--- config.mk ---
export PLATFORM = ihp-sg13g2
export DESIGN_NAME = seq_digit_streamer_flat
export DESIGN_NICKNAME = d
export VERILOG_FILES = /design/src/rtl/seq_digit_streamer_if.sv /design/src/rtl/seq_digit_streamer.sv /design/src/flat_wrapper.sv
export SDC_FILE = /design/constraint.sdc
export NUM_CORES = 1
export LEC_CHECK = 0
export ABC_CLOCK_PERIOD_IN_PS = 1900
export BUFFER_PORTS_ARGS = -buffer_cell sg13g2_buf_2
export CORE_ASPECT_RATIO = 1.5
export CORE_UTILIZATION = 42
export CTS_CLUSTER_SIZE = 5
export DETAILED_ROUTE_END_ITERATION = 6
export GPL_TIMING_DRIVEN = 0
export PLACE_DENSITY = 0.75
export SLEW_MARGIN = 20
export SYNTH_ARGS = -nofsm -noshare
export SYNTH_HDL_FRONTEND = slang
export SYNTH_SLANG_ARGS = --single-unit
--- constraint.sdc ---
create_clock -name clk_i -period 1.9 [get_ports clk_i]
set_clock_uncertainty 0.15 [all_clocks]
set_input_delay 0.38 -clock clk_i [delete_from_list [all_inputs] [get_ports clk_i]]
set_output_delay 0.38 -clock clk_i [all_outputs]
set_load 0.05 [all_outputs]
--- src/rtl/seq_digit_streamer_if.sv ---
// seq_digit_streamer_if: job-in / digit-beat-out handshake bundle for seq_digit_streamer
interface seq_digit_streamer_if #(
  parameter int K = 2,
  parameter int P = 8,
  parameter int D = 2
);
  logic [K-1:0][P-1:0] row_i;
  logic [K-1:0][P-1:0] column_i;
  logic [31:0]         c_in_i;
  logic                valid_i;
  logic                ready_o;
  logic [K-1:0][D-1:0] a_digit_o;
  logic [K-1:0][P-1:0] b_o;
  logic [31:0]         c_o;
  logic [4:0]          shift_o;
  logic                first_o;
  logic                last_o;
  logic                valid_o;
  logic                ready_i;
  modport master (
    output row_i, column_i, c_in_i, valid_i, ready_i,
    input  ready_o, a_digit_o, b_o, c_o, shift_o, first_o, last_o, valid_o
  );
  modport slave (
    input  row_i, column_i, c_in_i, valid_i, ready_i,
    output ready_o, a_digit_o, b_o, c_o, shift_o, first_o, last_o, valid_o
  );
endinterface

--- src/rtl/seq_digit_streamer.sv ---
// seq_digit_streamer: streams K row operands as D-bit digits (LSB first) with framing and shift; SEQ_STREAM_SKIP_ZERO_EN ends a job on its highest non-zero digit
module seq_digit_streamer #(
  parameter int K = 2,
  parameter int P = 8,
  parameter int D = 2
) (
  input logic clk_i,
  input logic rst_i,
  seq_digit_streamer_if.slave bus
);
  localparam logic [0:0] IDLE = 1'b0;
  localparam logic [0:0] STREAM = 1'b1;
  localparam logic [4:0] LAST_SH = 5'(P - D);
  logic [0:0]          state;
  logic [4:0]          shift;
  logic [K-1:0][P-1:0] row_reg;
  logic [K-1:0][P-1:0] b_reg;
  logic [31:0]         c_reg;
  logic                stream;
  logic                at_last;
  logic                take;
  logic                advance;
  assign stream = state == STREAM;
`ifdef SEQ_STREAM_SKIP_ZERO_EN
  logic upper_zero;
  // the job may end once no lane holds a set bit above the current digit
  always_comb begin
    upper_zero = 1'b1;
    for (int k = 0; k < K; k++) upper_zero = upper_zero && ((row_reg[k] >> D) == '0);
  end
  assign at_last = (shift == LAST_SH) || upper_zero;
`else
  assign at_last = shift == LAST_SH;
`endif
  assign bus.valid_o = stream;
  assign bus.first_o = stream && (shift == '0);
  assign bus.last_o  = stream && at_last;
  assign bus.shift_o = shift;
  assign bus.b_o     = b_reg;
  assign bus.c_o     = c_reg;
  assign bus.ready_o = !stream || (at_last && bus.ready_i);
  assign take        = bus.valid_i && bus.ready_o;
  assign advance     = stream && bus.ready_i;
  for (genvar k = 0; k < K; k++) begin : g_lane
    assign bus.a_digit_o[k] = row_reg[k][D-1:0];
  end
  // job capture has priority so a new job chains straight onto the last beat
  always_ff @(posedge clk_i or posedge rst_i) begin
    if (rst_i) begin
      state   <= IDLE;
      shift   <= '0;
      row_reg <= '0;
      b_reg   <= '0;
      c_reg   <= '0;
    end else if (take) begin
      state   <= STREAM;
      shift   <= '0;
      row_reg <= bus.row_i;
      b_reg   <= bus.column_i;
      c_reg   <= bus.c_in_i;
    end else if (advance) begin
      state <= at_last ? IDLE : STREAM;
      shift <= at_last ? '0 : shift + 5'(D);
      for (int k = 0; k < K; k++) row_reg[k] <= row_reg[k] >> D;
    end
  end
endmodule

--- src/flat_wrapper.sv ---
// flat-port wrapper written by rule: the top's interface ports become plain ports
module seq_digit_streamer_flat 
#(
  parameter int K = 2,
  parameter int P = 8,
  parameter int D = 2
)
  (clk_i, rst_i, bus_row_i, bus_column_i, bus_c_in_i, bus_valid_i, bus_ready_i, bus_ready_o, bus_a_digit_o, bus_b_o, bus_c_o, bus_shift_o, bus_first_o, bus_last_o, bus_valid_o);
  seq_digit_streamer_if #(.K(K), .P(P), .D(D)) bus_i ();
  input logic clk_i;
  input logic rst_i;
  input wire logic [$bits(bus_i.row_i)-1:0] bus_row_i;
  input wire logic [$bits(bus_i.column_i)-1:0] bus_column_i;
  input wire logic [$bits(bus_i.c_in_i)-1:0] bus_c_in_i;
  input wire logic [$bits(bus_i.valid_i)-1:0] bus_valid_i;
  input wire logic [$bits(bus_i.ready_i)-1:0] bus_ready_i;
  output wire logic [$bits(bus_i.ready_o)-1:0] bus_ready_o;
  output wire logic [$bits(bus_i.a_digit_o)-1:0] bus_a_digit_o;
  output wire logic [$bits(bus_i.b_o)-1:0] bus_b_o;
  output wire logic [$bits(bus_i.c_o)-1:0] bus_c_o;
  output wire logic [$bits(bus_i.shift_o)-1:0] bus_shift_o;
  output wire logic [$bits(bus_i.first_o)-1:0] bus_first_o;
  output wire logic [$bits(bus_i.last_o)-1:0] bus_last_o;
  output wire logic [$bits(bus_i.valid_o)-1:0] bus_valid_o;
  assign bus_i.row_i = bus_row_i;
  assign bus_i.column_i = bus_column_i;
  assign bus_i.c_in_i = bus_c_in_i;
  assign bus_i.valid_i = bus_valid_i;
  assign bus_i.ready_i = bus_ready_i;
  assign bus_ready_o = bus_i.ready_o;
  assign bus_a_digit_o = bus_i.a_digit_o;
  assign bus_b_o = bus_i.b_o;
  assign bus_c_o = bus_i.c_o;
  assign bus_shift_o = bus_i.shift_o;
  assign bus_first_o = bus_i.first_o;
  assign bus_last_o = bus_i.last_o;
  assign bus_valid_o = bus_i.valid_o;
  seq_digit_streamer #(.K(K), .P(P), .D(D)) u_core (.clk_i(clk_i), .rst_i(rst_i), .bus(bus_i));
endmodule
==> results by stage, run 1 <==
Outcome:
- The flow ran to the end, but the final reports show violations.
- The checks that failed: fanout limit.

GRT:
- The number of antenna violations at the first check in global routing came to 0.
- The via count of the first global-routing pass is between 2000 and 2500.
- The first-pass GRT wire length is between 15000 and 20000 µm.
- The maximum number of pins on one net before global-route repair is 17.
- Global routing used around 7.4% of the available tracks.
- The overflow left after global routing is 0.

Worst hold path:
- The worst hold path was traced through 2 stages.
- In this run the most critical hold path is launched from bus_row_i[15].
- The class of the worst hold path is in -> reg.
- The path with the worst hold slack has its endpoint at u_core.row_reg[15]$_DFFE_PP0P_.

Placed design:
- After legalization and detailed placement, the total HPWL measured 9220 µm.
- In this run the tool buffered the top-level ports with approximately 130 buffer cells.
- At the end of routability-driven placement, the weighted congestion stood at 0.547.

Yosys:
- In this run, synthesis produced a sequential element count of slightly below 70.
- The number of warnings printed during yosys synthesis is 1.
- Counting every instance in the synthesized netlist gives approximately 220.
- The synthesized cell area is 5440 µm².
- The synthesized netlist devotes under 10% of its cell area to compound gates.
- The number of nets handed over by synthesis was between 200 and 300.
- The sequential fraction of the synthesis area is between 60% and 70%.
- Of the total synthesized cell area, the portion taken by AND, OR, NAND and NOR gates is a little under a tenth.
- The dominant combinational cell family by area after synthesis is multiplexers.
- The xor-xnor portion of the synthesized cell area is less than 1%.
- Each instance of the synthesized netlist takes up on average between 20 and 25 µm².
- The count of different cell masters after synthesis is 25.
- The share of synthesized area spent on multiplexers is 16.4%.

Detailed routing:
- The pre-antenna-repair detailed-routing pass consisted of 4 iterations.
- The average wire length per cell after detail routing is between 20 and 30 µm.
- Across all layers, the routed design uses 2191 vias.
- Using the TritonRoute via totals, the vias-per-cell ratio works out to 5.45.
- The number of DRC markers after the initial detailed-route iteration is between 100 and 150.
- After detailed routing, the total wire length is 11600 µm.
- The detailed-route DRC error count is 0.
- In this run the remaining antenna-violating nets after routing total 0.

Clock network:
- The buffers inserted during post-CTS setup optimization is 0.
- For the worst-skew pair, the clock arrives at the later sink with an insertion delay of 0.33 ns.
- In this run, post-CTS hold repair placed 0 buffers.
- The maximum clock insertion buffer count is 2.
- The clock net in this run drives a total of between 60 and 70 sinks.
- TritonCTS built the clock tree.
- Clock tree synthesis selected as its root buffer the cell sg13g2_buf_4.
- The post-cts gate resize count is 0.
- The number of buffers created by CTS is 17.
- The clock-pin transition on the worst setup and hold timing paths is 0.03 ns.
- The number of H-tree branching levels is 4.

Final layout:
- After filler insertion, the fill cell instance count of the layout stands at 690.
- Relative to the synthesized area, the layout overhead comes to 32.7%.
- The antenna diode instance count is 0.
- The net count of the finished layout is roughly 460.
- The post-route netlist has a little under two fifths of its cells at a drive strength greater than 1.
- The register with the most flip-flops in the layout has 32 of them.

Job:
- The tool flagged a number of max-cap violations equal to 0.

STA:
- In this run the tightest slew margin relative to its limit is about 90%.
- The total negative slack for setup checks is 0 ns.
- The number of max-fanout violations in the final report came to 1.
- After layout, the minimum clock period comes to 1.72 ns.
- Static timing analysis puts the maximum clock frequency at between 500 and 600 MHz.
- The number of pins with negative max-slew slack in the final report is 0.
- The slew at the pin closest to its max-slew limit is around 0.25 ns.
- The share of the clock period used by the worst path after layout is roughly nine tenths.
- The final number of hold-violating endpoints came to 0.
- The minimum hold slack is around 0.086 ns.
- Setup repair after global routing left no endpoint under its margin.
- The final number of setup-violating endpoints is 0.

Critical path:
- The most critical setup path has its startpoint at u_core.bus.valid_o$_DFFE_PP0P_.
- The depth of the most critical reg-to-reg path is 7.
- The launching element type of the critical path is a register.
- Data arrives at the worst endpoint at roughly 1.2 ns.
- The critical path start-end classification is reg -> out.
- The beginning of the worst register-to-register path is u_core.bus.shift_o[3]$_DFFE_PP0P_.
- The worst setup path is captured at an output pin.
- STA puts the critical path data required time at around 1.4 ns.
- The endpoint of the worst-slack reg-to-reg timing path is u_core.bus.c_o[27]$_DFFE_PP0P_.
- Along the worst path, the maximum fanout reaches 8.
- In this run the register-to-register setup slack is 0.29 ns.

Floorplan:
- The placeable core region is about 13000 µm².
- The number of placement rows is 36.
- In this run the vertical extent of the chip is roughly 170 µm.
- The effective utilization at floorplan is 43.1%.
- The die area is 22300 µm².
- During I/O placement, the number of pins put on the boundary was roughly 130.
- The number of well-tap cells placed is 0.
- The die boundary width is 128 µm.

Power and ir drop:
- Power spread over the standard cell area amounts to slightly below 900 nW/µm².
- The worst supply voltage drop on vdd is just over 7000 µV.
- In this run the static leakage power is ~390 nW.
==> critical path: stages, from the launching register on <==
cell and delay, ns:
sg13g2_dfrbpq_1 0.22, sg13g2_buf_1 0.11, sg13g2_buf_1 0.18, sg13g2_nand2_1 0.08, sg13g2_nor3_1 0.09, sg13g2_buf_2 0.17
==> metal layers <==
metal | global-route usage (%) | vias up | wire [µm]
Metal1 | - | 1193 | -
Metal2 | 20.5 | 977 | 7170
Metal3 | 10.0 | 21 | 4340
Metal4 | 0 | 0 | 97
Metal5 | 0 | - | 0
==> metrics by stage <==
step / util (%) / setup slack [ns] / instance area, µm² / power (mW) / std cells
final: 57.2 / 0.184 / 7220 / 6.45 / 402
after global routing: 57.2 / 0.0554 / 7220 / 6.72 / 402
after CTS: 57.2 / 0.157 / 7220 / 6.52 / 402
after detailed placement: 53.7 / 0.142 / 6760 / 5.44 / 374
after global placement: 52.2 / 0.262 / 6580 / 5.36 / 349
after floorplan: - / 0.280 / 5440 / 4.73 / 223
==> cells by family after synthesis <==
kind of cell | count (synthesis)
DFF | 69
and+or+nand+nor | 56
muxes | 49
buffers and inverters | 24
AOI/OAI and AO/OA | 21
xor gates and xnor gates | 3
other | 1
==> how the worst max path moves through the flow <==
stage,end,cells after the start
global route,bus_first_o,5
finish,bus_first_o,5
global placement,u_core.bus.c_o[20]$_DFFE_PP0P_,2
CTS,bus_first_o,5
floorplan,bus_first_o,3
detailed placement,u_core.bus.c_o[19]$_DFFE_PP0P_,8
==> cell usage after synthesis <==
cell type / instances / share of area (%)
sg13g2_dfrbpq_1: 69 / 62
sg13g2_mux2_1: 49 / 16
sg13g2_nand2_1: 16 / 2.1
sg13g2_nand3_1: 13 / 2.2
sg13g2_nand4_1: 13 / 2.6
sg13g2_buf_1: 12 / 1.6
sg13g2_o21ai_1: 12 / 2.0
sg13g2_buf_16: 5 / 4.2
sg13g2_inv_1: 5 / 0.50
sg13g2_a21o_1: 4 / 0.93
sg13g2_a22oi_1: 4 / 0.80
sg13g2_and2_1: 4 / 0.67
sg13g2_buf_8: 2 / 0.87
sg13g2_nor2_1: 2 / 0.27
sg13g2_nor2b_1: 2 / 0.33
sg13g2_xnor2_1: 2 / 0.53
sg13g2_a21oi_1: 1 / 0.17
sg13g2_and3_1: 1 / 0.23
sg13g2_and3_2: 1 / 0.23
sg13g2_and4_1: 1 / 0.27
sg13g2_nand2b_1: 1 / 0.17
sg13g2_nand2b_2: 1 / 0.27
sg13g2_nor3_1: 1 / 0.17
sg13g2_tielo: 1 / 0.13
sg13g2_xor2_1: 1 / 0.27
==> layout by cell type (no fill, tap or decap), drive strengths merged <==
master	count
buf	187
dfrbpq	69
mux2	49
nand2	16
inv	16
nand3	13
nand4	13
o21ai	12
and2	4
a21o	4
a22oi	4
nor2b	2
nor2	2
xnor2	2
and3	2
nand2b	2
a21oi	1
nor3	1
and4	1
xor2	1
tielo	1
==> layout make-up <==
type / instances / area, µm² / area share, %
clock inverter: 11 / 59.9 / 0.830
sequential: 69 / 3380 / 46.8
multi-input combinational: 129 / 1660 / 23.0
timing repair buffer: 151 / 1320 / 18.4
tie: 1 / 7.26 / 0.101
inverter: 5 / 29.0 / 0.402
clock buffer: 17 / 392 / 5.43
buffer: 19 / 361 / 5.00
==> where the power goes <==
| group | switching [mW] | internal (mW) |
|---|---|---|
| combinational | 1.44 | 0.871 |
| sequential | 0.221 | 2.86 |
| clock | 0.403 | 0.651 |
| total | 2.06 | 4.39 |
Note: power is estimated with default switching activity, not from simulation.
==> run 2, diff against run 1 <==
--- a/config.mk
+++ b/config.mk
@@ -9,10 +9,11 @@
 export BUFFER_PORTS_ARGS = -buffer_cell sg13g2_buf_2
 export CORE_ASPECT_RATIO = 1.5
 export CORE_UTILIZATION = 42
+export CTS_CLUSTER_DIAMETER = 40
 export CTS_CLUSTER_SIZE = 5
 export DETAILED_ROUTE_END_ITERATION = 6
 export GPL_TIMING_DRIVEN = 0
-export PLACE_DENSITY = 0.75
+export PLACE_DENSITY_LB_ADDON = 0.08
 export SLEW_MARGIN = 20
 export SYNTH_ARGS = -nofsm -noshare
 export SYNTH_HDL_FRONTEND = slang
==> constraint.sdc (replaced) <==
create_clock -name clk_i -period 1.9 [get_ports clk_i]
set_clock_uncertainty 0.15 [all_clocks]
set_input_delay 0.095 -clock clk_i [delete_from_list [all_inputs] [get_ports clk_i]]
set_output_delay 0.095 -clock clk_i [all_outputs]
set_load 0.05 [all_outputs]
==> results by stage, run 2 (synthesis gave the netlist of run 1 again) <==
Clock network:
- The cell chosen for the clock root is sg13g2_buf_4.
- The insertion delay to the later sink of the worst-skew pair is around 0.33 ns.
- Once the clock tree was built, the resizer swapped 0 gates to a different size.
- The clock passes through at most 2 buffers.
- The clock sink total is 69.
- The H-tree was split into 4 levels.
- The number of buffers created by CTS is 17.
- The CTS tree is built.
- After clock tree synthesis, the clock-pin slew on the worst setup and hold paths is 0.03 ns.

STA:
- At the pin with the least slew margin, the transition time is around 0.26 ns.
- The number of max-fanout violations in the final report is 1.
- The time the worst path needs with I/O delays and setup is around 1.7 ns.
- The worst slew slack as a fraction of its limit is between 80% and 90%.
- After layout, the worst setup slack is 0.174 ns.
- Summed over all failing endpoints, the final setup total negative slack is 0 ns.
- The final number of hold-violating endpoints is 0.
- The share of the clock period used by the worst path after layout is 90.8%.
- Setup repair after global routing left no endpoint under its margin.
- The number of pins with negative max-slew slack in the final report is 0.
- The final number of setup-violating endpoints is 0.
- Based on the critical path, the design can be clocked at up to ~580 MHz.
- The minimum hold slack is around 0.16 ns.

Job:
- Max-cap violations in this run came to 0.

Floorplan:
- The placeable core region is about 13000 µm².
- The number of well-tap cells placed is 0.
- The effective utilization at floorplan is a little over two fifths.
- In this run the vertical extent of the chip is around 170 µm.
- The die area is about 22000 µm².
- Row generation in the floorplan step produced 36 rows.
- From left edge to right edge, the die measures between 100 and 150 µm.
- The number of I/O pins is about 130.

Detailed routing:
- In this run the remaining antenna-violating nets after routing total 0.
- The detailed-route DRC error count is 0.
- The vias after detailed routing is 2482.
- After detailed routing, the wire length on Metal2 is 7860 µm.
- The first-pass detailed-route iteration total is 4.
- The detail-routed via count per cell is roughly 5.2.
- The total wirelength of the detailed-routed design is 12700 µm.
- The average wire length per cell after detail routing is 26.7 µm.
- Detailed routing placed a total of slightly below 70 µm of wire on Metal4.
- The number of DRC markers after the initial detailed-route iteration is approximately 120.
- The total Metal3 wirelength after detailed routing is ~4700 µm.

Final layout:
- The multi-input combinational cells in the finished layout cover a total of around 1700 µm².
- After filler insertion, the fill cell instance count of the layout stands at 578.
- The library cell used most frequently in the layout, excluding fill and tap cells, is sg13g2_buf_2.
- The area added between synthesis and finish is 54.6%.
- Across the whole layout, storage elements account for 3380 µm².
- The antenna diode instance count is 0.
- The layout cell share with drive strength beyond 1 is between 30% and 40%.
- The net count of the finished layout is around 530.
- Cells fill 66.7% of the core in the end.
- The register with the most flip-flops in the layout has 32 of them.
- With fillers left out, the area of the finished cells amounts to around 8400 µm².
- Leaving out fill and tap cells, the most frequent cells in the layout are sg13g2_buf_2 (126), sg13g2_dlygate4sd3_1 (73), sg13g2_dfrbpq_1 (69), sg13g2_mux2_1 (49), sg13g2_buf_1 (37).

Worst hold path:
- The worst min-delay path startpoint is bus_column_i[2].
- In this run the worst hold path is classified as in -> reg.

Critical path:
- STA puts the critical path data arrival time at ~1.8 ns.
- STA classifies the critical path startpoint as a primary input.
- In this run the critical register-to-register path is launched from u_core.bus.shift_o[1]$_DFFE_PP0P_.
- The critical path start-end classification is in -> reg.
- In this run the worst setup path begins at bus_valid_i.
- At the worst endpoint, the required time is 1.96 ns.
- The element type at the critical path end is a register.
- Along the worst path, the maximum fanout reaches 8.

Outcome:
- The run finished, with violations left.
- The checks that failed: fanout limit.

Placed design:
- The count of input and output buffers is between 100 and 150.
- The post-placement setup slack is 0.253 ns.
- Routability-driven placement finished with a final weighted congestion of between 0.5 and 0.6.
- The wire-length estimate of the detail-placed layout is between 9000 and 10000 µm.
- The post-detailed-placement cell area is ~6700 µm².

Power and ir drop:
- The power per unit of standard cell area is just under 800 nW/µm².
- The share of total power dissipated in sequential elements is between 40% and 50%.
- The net switching share of the total power is around a third.
- The clock power share is 16.0%.
- Summed over all nets, the switching power comes to approximately 2.1 mW.
- The combinational group share of total power is 37.2%.
- In this run the static leakage power is between 300 and 400 nW.
- The internal power is between 4 and 5 mW.
- The worst supply voltage drop on vdd is roughly 5600 µV.

GRT:
- The number of antenna violations at the first check in global routing is 0.
- The via count of the first global-routing pass is roughly 2800.
- In the global route stage, overall resource usage came out at between 8 and 9%.
- Entering global routing, the biggest net connects 17 pins.
- The first global-routing pass estimated between 15000 and 20000 µm of wire.
- The overflow left after global routing is 0.
-- run 2: cell type report --
| type | count | area share, % |
|---|---|---|
| buffer | 19 | 4.30 |
| clock buffer | 17 | 4.66 |
| timing repair buffer | 224 | 29.9 |
| tie | 1 | 0.0863 |
| clock inverter | 11 | 0.712 |
| sequential | 69 | 40.2 |
| multi-input combinational | 129 | 19.8 |
| inverter | 5 | 0.324 |
-- run 2: layer usage --
metal   vias up  part of all wire (%)  track usage [%]
Metal5        -                     0                0
Metal3       14                    37             11.0
Metal4        0                  0.54                0
Metal1     1332                     -                -
Metal2     1136                    62             22.2
-- run 2: timing repair --
item,4_1_cts,5_1_grt
hold buffers,73,0
hold endpoints to repair,71,0
setup buffers,0,2
endpoints found under the setup margin,0,2
-- run 2: path summary, 6_finish.rpt --
kind / end / slack, ns / cells past startpoint
worst min-delay path: u_core.bus.b_o[2]$_DFFE_PP0P_ / 0.16 / 3
max in group asynchronous: u_core.bus.b_o[14]$_DFFE_PP0P_ / 0.64 / 6
min in group asynchronous: u_core.row_reg[15]$_DFFE_PP0P_ / 0.36 / 4
worst max register to register: u_core.row_reg[10]$_DFFE_PP0P_ / 0.19 / 7
worst min register to register: u_core.bus.c_o[25]$_DFFE_PP0P_ / 0.17 / 1
worst max-delay path: u_core.row_reg[10]$_DFFE_PP0P_ / 0.17 / 9
-- run 2: critical path: stages --
cell                  delay [ns]
sg13g2_dlygate4sd3_1        0.34
sg13g2_buf_2                0.09
sg13g2_nor2b_1              0.24
sg13g2_a21oi_1              0.19
sg13g2_buf_1                0.14
sg13g2_buf_1                0.16
sg13g2_nand2_1              0.07
sg13g2_nand3_1              0.08
sg13g2_dlygate4sd3_1        0.39
-- run 2: power groups by stage --
stage | logic [mW] | registers, mW | clock network, mW
after detailed placement | 2.33 | 3.10 | 0
after floorplan | 0.795 | 3.94 | 0
after CTS | 2.46 | 3.09 | 1.08
after global placement | 2.28 | 3.10 | 0
after global routing | 2.58 | 3.15 | 1.15
final | 2.46 | 3.09 | 1.06
-- run 2: metrics by stage --
| step | power [mW] | instances |
|---|---|---|
| global route | 6.88 | 475 |
| floorplan | 4.73 | 223 |
| finish | 6.61 | 475 |
| CTS | 6.64 | 473 |
| detailed placement | 5.43 | 372 |
| global placement | 5.39 | 349 |
==> run 3, diff against run 2 <==
--- a/config.mk
+++ b/config.mk
@@ -5,7 +5,8 @@
 export SDC_FILE = /design/constraint.sdc
 export NUM_CORES = 1
 export LEC_CHECK = 0
-export ABC_CLOCK_PERIOD_IN_PS = 1900
+export ABC_AREA = 1
+export ABC_CLOCK_PERIOD_IN_PS = 2100
 export BUFFER_PORTS_ARGS = -buffer_cell sg13g2_buf_2
 export CORE_ASPECT_RATIO = 1.5
 export CORE_UTILIZATION = 42
==> constraint.sdc (replaced) <==
create_clock -name clk_i -period 2.1 [get_ports clk_i]
set_clock_uncertainty 0.15 [all_clocks]
set_input_delay 0.105 -clock clk_i [delete_from_list [all_inputs] [get_ports clk_i]]
set_output_delay 0.105 -clock clk_i [all_outputs]
set_load 0.05 [all_outputs]
==> results by stage, run 3 <==
Clock network:
- CTS placed an instance of sg13g2_buf_4 at the clock tree root.
- The post-cts gate resize count is 0.
- Counting the buffers created by CTS gives 17.
- The buffers inserted during post-CTS setup optimization is 0.
- The maximum clock insertion buffer count is 2.
- Counting every sink on the clock net gives a little under 70.
- The later pin in the worst-skew pair is clocked with a latency of 0.33 ns.
- The CTS tree is built.
- Clock-pin slew was measured on the worst setup and hold paths at 0.03 ns.
- The number of H-tree branching levels is 4.

Placed design:
- At the placement stage, the worst setup path has a slack of 0.251 ns.
- The cell total after placement is 410.
- After legalization and detailed placement, the total HPWL measured 9180 µm.
- The placed instances occupy a cell area of 6870 µm².
- In this run the tool buffered the top-level ports with around 130 buffer cells.
- Routability-driven placement finished with a final weighted congestion of 0.535.

STA:
- The final number of hold-violating endpoints is 0.
- The share of the clock period used by the worst path after layout is 88.0%.
- The final number of setup-violating endpoints is 0.
- The number of max-fanout violations in the final report was 1.
- The worst setup margin is 0.252 ns.
- The total negative slack for setup checks is 0 ns.
- The worst slew slack as a fraction of its limit is between 80 and 90%.
- The slew at the pin closest to its max-slew limit is around 0.45 ns.
- The maximum achievable frequency is between 500 and 600 MHz.
- The number of pins with negative max-slew slack in the final report is 0.
- The time the worst path needs with I/O delays and setup is about 1.8 ns.
- Setup repair after global routing left no endpoint under its margin.
- The minimum hold slack is 0.0154 ns.

Floorplan:
- The height of the chip is between 150 and 200 µm.
- Across the placement rows, the number of tap cells is 0.
- The core region is approximately 13000 µm².
- The floorplan step defined a die boundary enclosing approximately 23000 µm².
- After floorplanning, the core was divided into 36 placement rows.
- The effective utilization at floorplan is a little over two fifths.
- Measured along the x axis, the die boundary spans about 130 µm.
- The number of I/O pins is around 130.

Yosys:
- The number of nets produced by synthesis is around 330.
- The gate count after technology mapping is approximately 260.
- In the synthesized netlist the dominant register cell turns out to be sg13g2_dfrbpq_1.
- The post-synthesis register bit count is between 60 and 70.
- The dominant cell by count in the synthesized netlist is sg13g2_dfrbpq_1.
- Yosys attributes the largest share of cell area to sg13g2_dfrbpq_1 (61%), sg13g2_mux2_1 (16%), sg13g2_nand2_1 (6.1%).
- The number of different library cells used by synthesis comes to 18.
- Of the synthesized area, sequential elements account for between 60% and 70%.
- The synthesized cell area is 5550 µm².
- The portion of synthesized cell area occupied by the leading cell type is around three fifths.
- A synthesized cell averages about 21 µm².
- The number of warnings printed during yosys synthesis is 1.
- Ranked by instance count, the synthesized netlist is headed by sg13g2_dfrbpq_1 (69), sg13g2_mux2_1 (48), sg13g2_nand2_1 (47).
- The biggest area contributor in the post-synthesis netlist is sg13g2_dfrbpq_1.

Detailed routing:
- The first detailed-routing pass took 4 iterations.
- The detail-routed via count per cell is 4.99.
- The average wire length per cell after detail routing is between 20 and 25 µm.
- Once detail routing completed, the nets flagged for antenna violations numbered 0.
- After the first detailed-routing iteration, the DRC count stood at between 100 and 150.
- Summed over all layers, the routed wires come to about 12000 µm.
- In the routed design, unresolved DRC markers number 0.
- The vias after detailed routing is approximately 2500.

Final layout:
- The number of inserted filler cells in the final layout is a little over 600.
- The commonest non-fill, non-tap cell in the layout is sg13g2_buf_2.
- Summing all multi-input logic gate instances after layout gives around 1600 µm².
- The post-layout instance area is ~8500 µm².
- Of the cells placed in the final design, the portion with a size suffix greater than 1 is 30.9%.
- The sequential cell area is approximately 3400 µm².
- The net count of the finished layout is approximately 570.
- The register with the most flip-flops in the layout has 32 of them.
- In the layout the commonest cells are sg13g2_buf_2 (129), sg13g2_dlygate4sd3_1 (70), sg13g2_dfrbpq_1 (69), sg13g2_mux2_1 (48), sg13g2_nand2_1 (47).
- The final non-filler cell total is between 500 and 600.
- The repair_antennas step left the layout with diodes totalling 0.
- Relative to the synthesized area, the layout overhead comes to 52.7%.

Critical path:
- The critical path start-end classification is reg -> reg.
- STA puts the critical path data arrival time at approximately 1.9 ns.
- The element type at the critical path end is a register.
- STA classifies the critical path startpoint as a register.
- The maximum net fanout on the critical path is 8.
- The required time reported for the critical path endpoint is between 2 and 2.5 ns.

Outcome:
- The final reports fail on fanout limit.
- The run finished, with violations left.

Job:
- The count of maximum capacitance violations is 0.

GRT:
- The overflow left after global routing is 0.
- The via count of the first global-routing pass is 2801.
- The maximum number of pins on one net before global-route repair is 17.
- The number of antenna violations at the first check in global routing came to 0.
- The global-route total usage across every layer is just under 8%.
- The first global-routing pass estimated roughly 19000 µm of wire.

Power and ir drop:
- Summed over all cells, the static leakage comes to 341 nW.
- The power per unit of standard cell area is 699 nW/µm².
- Across the VDD grid, the largest voltage drop is approximately 6000 µV.

Worst hold path:
- The tightest min-delay check is of the in -> reg type.
run 3: cell types whose count changed in the layout (fill, tap and decap cells not counted), sizes merged, moves of 6 or more:
cell   before  now
nand2      16   50
inv        16   42
nand3      13   26
nand4      13    0
o21ai      12    6
run 3: cell type report:
| type | count | share of cell area, % |
|---|---|---|
| inverters | 31 | 2.01 |
| repair buffers | 221 | 29.2 |
| flip-flops and latches | 69 | 39.9 |
| multi-input cells | 141 | 19.3 |
| plain buffers | 17 | 4.14 |
| clock buffers | 17 | 4.63 |
| tie cells | 1 | 0.0857 |
| clock inverters | 11 | 0.707 |
run 3: timing repair:
item / CTS / global route
setup endpoints to repair: 0 / 0
hold buffers: 70 / 0
endpoints found under the hold margin: 66 / 0
run 3: critical path: stages (launching register included):
cell,delay [ns]
sg13g2_dfrbpq_1,0.25
sg13g2_nor2_1,0.07
sg13g2_nand3_1,0.05
sg13g2_nand2_2,0.10
sg13g2_nand2_2,0.06
sg13g2_buf_8,0.08
sg13g2_buf_1,0.36
sg13g2_buf_16,0.18
sg13g2_buf_1,0.22
sg13g2_mux2_1,0.22
run 3: path summary, 6_finish.rpt:
check | startpoint | end | slack (ns) | cells past startpoint
setup / recovery | u_core.bus.shift_o[3]$_DFFE_PP0P_ | u_core.bus.c_o[14]$_DFFE_PP0P_ | 0.25 | 9
hold / removal | bus_valid_i | u_core.bus.a_digit_o[1]$_DFFE_PP0P_ | 0.02 | 5
setup reg to reg | u_core.bus.shift_o[3]$_DFFE_PP0P_ | u_core.bus.c_o[14]$_DFFE_PP0P_ | 0.25 | 9
hold reg to reg | u_core.bus.a_digit_o[1]$_DFFE_PP0P_ | u_core.bus.a_digit_o[1]$_DFFE_PP0P_ | 0.14 | 2
max in group asynchronous | rst_i | u_core.bus.b_o[1]$_DFFE_PP0P_ | 0.74 | 7
min in group asynchronous | rst_i | u_core.bus.c_o[1]$_DFFE_PP0P_ | 0.34 | 4
run 3: logic make-up (layout without fill, tap and decap cells):
logic type | Yosys count | in the layout | share of synthesized area (%)
buffers and inverters | 48 | 297 | 9.39
other | 1 | 1 | 0.131
and+or+nand+nor | 83 | 83 | 12.1
AOI/OAI and AO/OA | 9 | 9 | 1.47
DFF | 69 | 69 | 60.9
xor gates and xnor gates | 1 | 1 | 0.262
muxes | 48 | 48 | 15.7
run 3: per-layer routing:
layer / wire length [µm] / GRT usage, % / vias up
Metal5: 0 / 0 / -
Metal1: - / - / 1390
Metal3: 4960 / 11.5 / 14
Metal4: 76 / 0.0401 / 0
Metal2: 7410 / 20.4 / 1133
run 3: power by group:
group          switching (mW)  internal [mW]
Sequential              0.199           2.60
Combinational            1.33          0.835
Clock                   0.363          0.590
run 3: metrics by stage:
stage               utilization (%)  power, mW
global route                   66.8       6.17
detailed placement             54.2       4.91
finish                         66.8       5.92
floorplan                         -       4.27
global placement               52.9       4.87
CTS                            66.8       5.96
